**src/rtl/ode_arith_pkg.sv**
```systemverilog
// Shared arithmetic definitions for the ODE-solver datapath (divider and recombiner).
package ode_arith_pkg;

    localparam int unsigned DEF_WIDTH = 16;

    typedef enum logic [1:0] {
        ST_IDLE = 2'b00,
        ST_RUN  = 2'b01,
        ST_DONE = 2'b10
    } state_e;

    // Sign-extend a DEF_WIDTH value to the 2*DEF_WIDTH+1 sum width.
    function automatic logic [2*DEF_WIDTH:0] sext(input logic [DEF_WIDTH-1:0] x);
        return {{(DEF_WIDTH+1){x[DEF_WIDTH-1]}}, x};
    endfunction

    // Magnitude with one extra bit so that |-2^(W-1)| is representable.
    function automatic logic [DEF_WIDTH:0] abs_ext(input logic [DEF_WIDTH-1:0] x);
        logic [DEF_WIDTH:0] e;
        e = {x[DEF_WIDTH-1], x};
        return x[DEF_WIDTH-1] ? -e : e;
    endfunction

endpackage

```
**src/rtl/sign_mag.sv**
```systemverilog
// Combinational two's complement to sign-magnitude converter (WIDTH+1-bit magnitude).
module sign_mag #(
    parameter int unsigned WIDTH = 16
) (
    input  logic [WIDTH-1:0] value,
    output logic             sign_c,
    output logic [WIDTH:0]   mag_c
);

    logic [WIDTH:0] ext;

    always_comb begin
        ext    = {value[WIDTH-1], value};
        sign_c = value[WIDTH-1];
        mag_c  = sign_c ? -ext : ext;
    end

endmodule

```
**src/rtl/mul_recombine.sv**
```systemverilog
// Sequential signed shift-add multiply-accumulate: Product = Quotient*Divisor,
// Dividend = Product + Remain (low WIDTH bits) with a signed overflow flag.
module mul_recombine
    import ode_arith_pkg::*;
#(
    parameter int unsigned WIDTH = DEF_WIDTH
) (
    input  logic                 clk,
    input  logic                 rst_n,
    input  logic                 start,
    input  logic [WIDTH-1:0]     Quotient,
    input  logic [WIDTH-1:0]     Divisor,
    input  logic [WIDTH-1:0]     Remain,
    output logic                 busy,
    output logic                 done,
    output logic [2*WIDTH-1:0]   Product,
    output logic [WIDTH-1:0]     Dividend,
    output logic                 ovf
);

    localparam int unsigned CW = $clog2(WIDTH + 1);
    localparam int unsigned SW = 2 * WIDTH + 1;

    state_e              state, state_n;
    logic [CW-1:0]       count, count_n;
    logic [SW-1:0]       sr, sr_n;
    logic [WIDTH:0]      mcand, mcand_n;
    logic                neg, neg_n;
    logic [WIDTH-1:0]    rem, rem_n;
    logic                busy_n, done_n, ovf_n;
    logic [2*WIDTH-1:0]  product_n;
    logic [WIDTH-1:0]    dividend_n;

    logic                q_sign, d_sign;
    logic [WIDTH:0]      q_mag, d_mag;
    logic [WIDTH:0]      acc_c;
    logic [2*WIDTH-1:0]  prod_c;
    logic [SW-1:0]       sum_c;
    logic                ovf_c;

    sign_mag #(.WIDTH(WIDTH)) u_q_sm (.value(Quotient), .sign_c(q_sign), .mag_c(q_mag));
    sign_mag #(.WIDTH(WIDTH)) u_d_sm (.value(Divisor),  .sign_c(d_sign), .mag_c(d_mag));

    // Datapath: conditional add into the upper field, signed result and representability.
    always_comb begin
        acc_c  = sr[0] ? (sr[SW-1:WIDTH] + mcand) : sr[SW-1:WIDTH];
        prod_c = neg ? -sr[2*WIDTH-1:0] : sr[2*WIDTH-1:0];
        sum_c  = {prod_c[2*WIDTH-1], prod_c} + {{(WIDTH+1){rem[WIDTH-1]}}, rem};
        ovf_c  = !((&sum_c[SW-1:WIDTH-1]) | ~(|sum_c[SW-1:WIDTH-1]));
    end

    // Next-state and next-register logic.
    always_comb begin
        state_n    = state;
        count_n    = count;
        sr_n       = sr;
        mcand_n    = mcand;
        neg_n      = neg;
        rem_n      = rem;
        product_n  = Product;
        dividend_n = Dividend;
        ovf_n      = ovf;
        case (state)
            ST_IDLE: begin
                if (start) begin
                    state_n = ST_RUN;
                    count_n = '0;
                    sr_n    = {WIDTH'(0), q_mag};
                    mcand_n = d_mag;
                    neg_n   = q_sign ^ d_sign;
                    rem_n   = Remain;
                end
            end
            ST_RUN: begin
                if (count == CW'(WIDTH)) begin
                    state_n    = ST_DONE;
                    product_n  = prod_c;
                    dividend_n = sum_c[WIDTH-1:0];
                    ovf_n      = ovf_c;
                end else begin
                    sr_n    = {acc_c, sr[WIDTH-1:0]} >> 1;
                    count_n = count + CW'(1);
                end
            end
            ST_DONE: state_n = ST_IDLE;
            default: state_n = ST_IDLE;
        endcase
        busy_n = (state_n != ST_IDLE);
        done_n = (state_n == ST_DONE);
    end

    always_ff @(posedge clk or negedge rst_n) begin
        if (!rst_n) begin
            state    <= ST_IDLE;
            count    <= '0;
            sr       <= '0;
            mcand    <= '0;
            neg      <= 1'b0;
            rem      <= '0;
            busy     <= 1'b0;
            done     <= 1'b0;
            Product  <= '0;
            Dividend <= '0;
            ovf      <= 1'b0;
        end else begin
            state    <= state_n;
            count    <= count_n;
            sr       <= sr_n;
            mcand    <= mcand_n;
            neg      <= neg_n;
            rem      <= rem_n;
            busy     <= busy_n;
            done     <= done_n;
            Product  <= product_n;
            Dividend <= dividend_n;
            ovf      <= ovf_n;
        end
    end

endmodule

```
**config.mk**
```make
export PLATFORM = ihp-sg13g2
export DESIGN_NAME = mul_recombine
export DESIGN_NICKNAME = d
export VERILOG_FILES = /design/src/rtl/ode_arith_pkg.sv /design/src/rtl/sign_mag.sv /design/src/rtl/mul_recombine.sv
export SDC_FILE = /design/constraint.sdc
export NUM_CORES = 1
export LEC_CHECK = 0
export BUFFER_PORTS_ARGS = -buffer_cell sg13g2_buf_2
export CORE_MARGIN = 22
export CORE_UTILIZATION = 32
export CTS_BUF_LIST = sg13g2_buf_4
export CTS_CLUSTER_SIZE = 8
export DETAILED_ROUTE_END_ITERATION = 12
export GPL_TIMING_DRIVEN = 0
export PLACE_DENSITY_LB_ADDON = 0.12
export SYNTH_ARGS = -nofsm -noshare
export SYNTH_HDL_FRONTEND = slang
export SYNTH_SLANG_ARGS = --single-unit
export TNS_END_PERCENT = 100
```
**constraint.sdc**
```tcl
create_clock -name clk -period 2.85 [get_ports clk]
set_clock_uncertainty 0.15 [all_clocks]
set_input_delay 0.1425 -clock clk [delete_from_list [all_inputs] [get_ports clk]]
set_output_delay 0.1425 -clock clk [all_outputs]
set_load 0.02 [all_outputs]
```
==> results.json <==
{
  "wl_metal3_um": 24100,
  "drt-initial-drc-count": 638,
  "max-slew-margin-rel": 0.823,
  "htree_levels": 5,
  "worst_slew_pin_slew_ns": 0.444,
  "place_area_mm2": 0.0193,
  "p_leak_nw": 2140,
  "ys_seq_area_frac": 0.338,
  "rows": 62,
  "yosysTopAreaCell": "dfrbpq_1",
  "hold_class": "in2reg",
  "dr.pass1.iters": 5,
  "hold_viol": 0,
  "num_tap_cells": 0,
  "worstSetupPathType": "reg2reg",
  "max_stage_delay_ns": 0.21,
  "initial_core_util": 0.322,
  "slew_viol_final": 0,
  "grt_max_degree": 17,
  "clk_latency_ns": 0.40,
  "grt_pass1_wl_um": 76100,
  "start_kind": "register",
  "grtUsageTotal": 0.0853,
  "drv_fanout": 1,
  "finalInstanceArea_mm2": 0.0223,
  "post-route-drc-count": 0,
  "worstPathRequired_ns": 2.96,
  "grt_pass1_vias": 10600,
  "layout_setup_ws_ns": -0.230,
  "grt_overflow": 0,
  "antenna_found_initial": 0,
  "ys.flop_type": "dfrbpq_1",
  "die_x_um": 279,
  "syn_inst": 1305,
  "fillers": 3634,
  "antenna_cells": 0,
  "place_ws_ns": -0.893,
  "ios": 102,
  "crit_path_top_delay_cell": "a221oi_1",
  "synth.area.top_cells": "dfrbpq_1 (34%), o21ai_1 (9.2%), xnor2_1 (7.5%)",
  "period_share": 1.08,
  "ant_nets": 0,
  "crit_fanout": 8,
  "synthTopCellsByCount": "o21ai_1 (180), nand2_1 (165), dfrbpq_1 (122)",
  "cts_tree": "built",
  "worst_ir_drop_vdd_v": 0.00825,
  "area_growth_pct": 25.7,
  "nets": 1765,
  "cts-root-buf": "buf_4",
  "setup_viol": 2,
  "min_period_ns": 3.08,
  "fp.coreArea_mm2": 0.0550,
  "metal2Wirelength_um": 25200,
  "dp_hpwl_um": 39100,
  "ys_ff_latch": 122,
  "status": "finished, violations left",
  "synth.avg_cell_area_um2": 13.6,
  "synthesis.area_mm2": 0.0177,
  "synth_warnings": 1,
  "dp_cells": 1504,
  "cts.sinks": 122,
  "gp_congestion": 0.487,
  "cp.arrival_ns": 3.19,
  "viasPerCell": 6.13,
  "crit_path_end_kind": "register",
  "power.density_mw_per_mm2": 556,
  "cts_buffers": 49,
  "hold_slack_ns": 0.0413,
  "synth.most_common_cell": "o21ai_1",
  "io_buffers": 99,
  "max_freq_mhz": 325,
  "wl_metal4_um": 1610,
  "violations": "max-fanout violations, negative setup slack",
  "yosys.area.top_type_share": 0.338,
  "fin_cells": 1718,
  "yosys.cell_types.count": 34,
  "dr_total_vias": 10500,
  "dieArea_mm2": 0.0780,
  "path_cells": "buf_2, buf_4, nor2_2, buf_8, buf_8, nand4_1, a221oi_1, buf_1, and2_1, a221oi_1, o21ai_1, nand3_1, buf_8, buf_8, a221oi_1, buf_2, mux2_1, xnor2_1, nand2_1, nor4_2, and4_1, a221oi_1",
  "clock_path_buffers": 3,
  "rsz0062_at_grt": "true",
  "drive_gt1_frac": 0.147,
  "fp.dieH_um": 279,
  "syn_nets": 1356,
  "wl_per_cell_um": 29.7,
  "drv_cap": 0,
  "finalWirelength_um": 51000,
  "path_clk_slew_ns": 0.04
}
## sequential cells by signal, summed over array words and instances, names as in the netlist
name,flops
rem,16
neg,1
count,5
ovf,1
Dividend,16
done,1
busy,1
state,1
Product,32
sr,32
mcand,16
## worst max-delay path, delay by kind of cell, from the launching register on
| family | cells | cell delay, ns |
|---|---|---|
| simple gates | 7 | 0.86 |
| buf+inv | 8 | 0.82 |
| flops | 1 | 0.18 |
| xor+xnor | 1 | 0.14 |
| compound gates | 5 | 0.64 |
| mux | 1 | 0.16 |
## metrics by stage
step            util  TNS [ns]  total power [W]
2_1_floorplan      -         0          0.00816
3_3_place_gp   0.338    -0.613          0.00991
3_5_place_dp   0.351     -6.46           0.0102
4_1_cts        0.402    -0.232           0.0122
5_1_grt        0.405    -0.914           0.0133
6_report       0.405    -0.350           0.0124
## cell usage in the layout (no fill, tap or decap), types with 11 or more instances in the layout
cell and instances:
mux2_1 29, xnor2_1 91, and4_1 11, nor3_1 36, nor2_1 92, nand2b_1 22, nor4_1 11, nor2b_1 36
o21ai_1 180, buf_2 139, a21o_1 19, a22oi_1 17, xor2_1 49, dfrbpq_1 119, nand2_1 163, inv_1 40
or3_1 11, nand3_1 46, buf_4 62, or2_1 20, buf_1 250, a21oi_1 50, and2_1 25, buf_8 20
a221oi_1 22, nand3b_1 17, nand4_1 29, and3_1 15, dlygate4sd3_1 60
## final cells by class
class	count	area, um2	share of cell area
Buffer	120	1070	0.0481
Clock buffer	49	711	0.0320
Clock inverter	6	32.7	0.00147
Inverter	34	185	0.00832
Multi-Input combinational cell	1024	10600	0.476
Sequential cell	122	5980	0.269
Timing Repair Buffer	363	3690	0.166
## power by group
part	internal [W]	switching, W
logic	0.00315	0.00434
registers	0.00341	0.000275
clock network	0.000634	0.000565
total	0.00720	0.00518
## cell families after synthesis
logic type,after synthesis,synth area share
AO/OA/AOI/OAI,292,0.163
buffers and inverters,159,0.0718
flip-flops,122,0.338
multiplexers,29,0.0297
XOR/XNOR,140,0.115
AND/OR/NAND/NOR,563,0.284
## final timing paths
path / start / to / slack (ns) / cells after the start
worst min register to register: Dividend[0]$_DFFE_PN0P_ / Dividend[0]$_DFFE_PN0P_ / 0.13 / 2
worst max register to register: sr[4]$_DFFE_PN0P_ / ovf$_DFFE_PN0P_ / -0.23 / 22
worst min-delay path: Divisor[15] / mcand[8]$_DFFE_PN0P_ / 0.04 / 5
max in group asynchronous: rst_n / Dividend[13]$_DFFE_PN0P_ / 1.72 / 5
worst max-delay path: sr[4]$_DFFE_PN0P_ / ovf$_DFFE_PN0P_ / -0.23 / 22
min in group asynchronous: rst_n / sr[23]$_DFFE_PN0P_ / 0.18 / 3
## timing repair
item                                   4_1_cts  5_1_grt
setup endpoints to repair                   14        9
hold buffers                                60        0
endpoints found under the hold margin       50        0
setup buffers                               98       21
pin swaps                                   33       40
gates resized for setup                     68       37
## per-layer routing
| layer | part of all wire | up-vias | GRT usage |
|---|---|---|---|
| Metal1 | - | 5390 | - |
| Metal4 | 0.032 | 10 | 0.00184 |
| Metal2 | 0.49 | 4900 | 0.199 |
| Metal3 | 0.47 | 235 | 0.146 |
| Metal5 | 0.0013 | - | 0 |
Note: power is estimated with default switching activity, not from simulation.
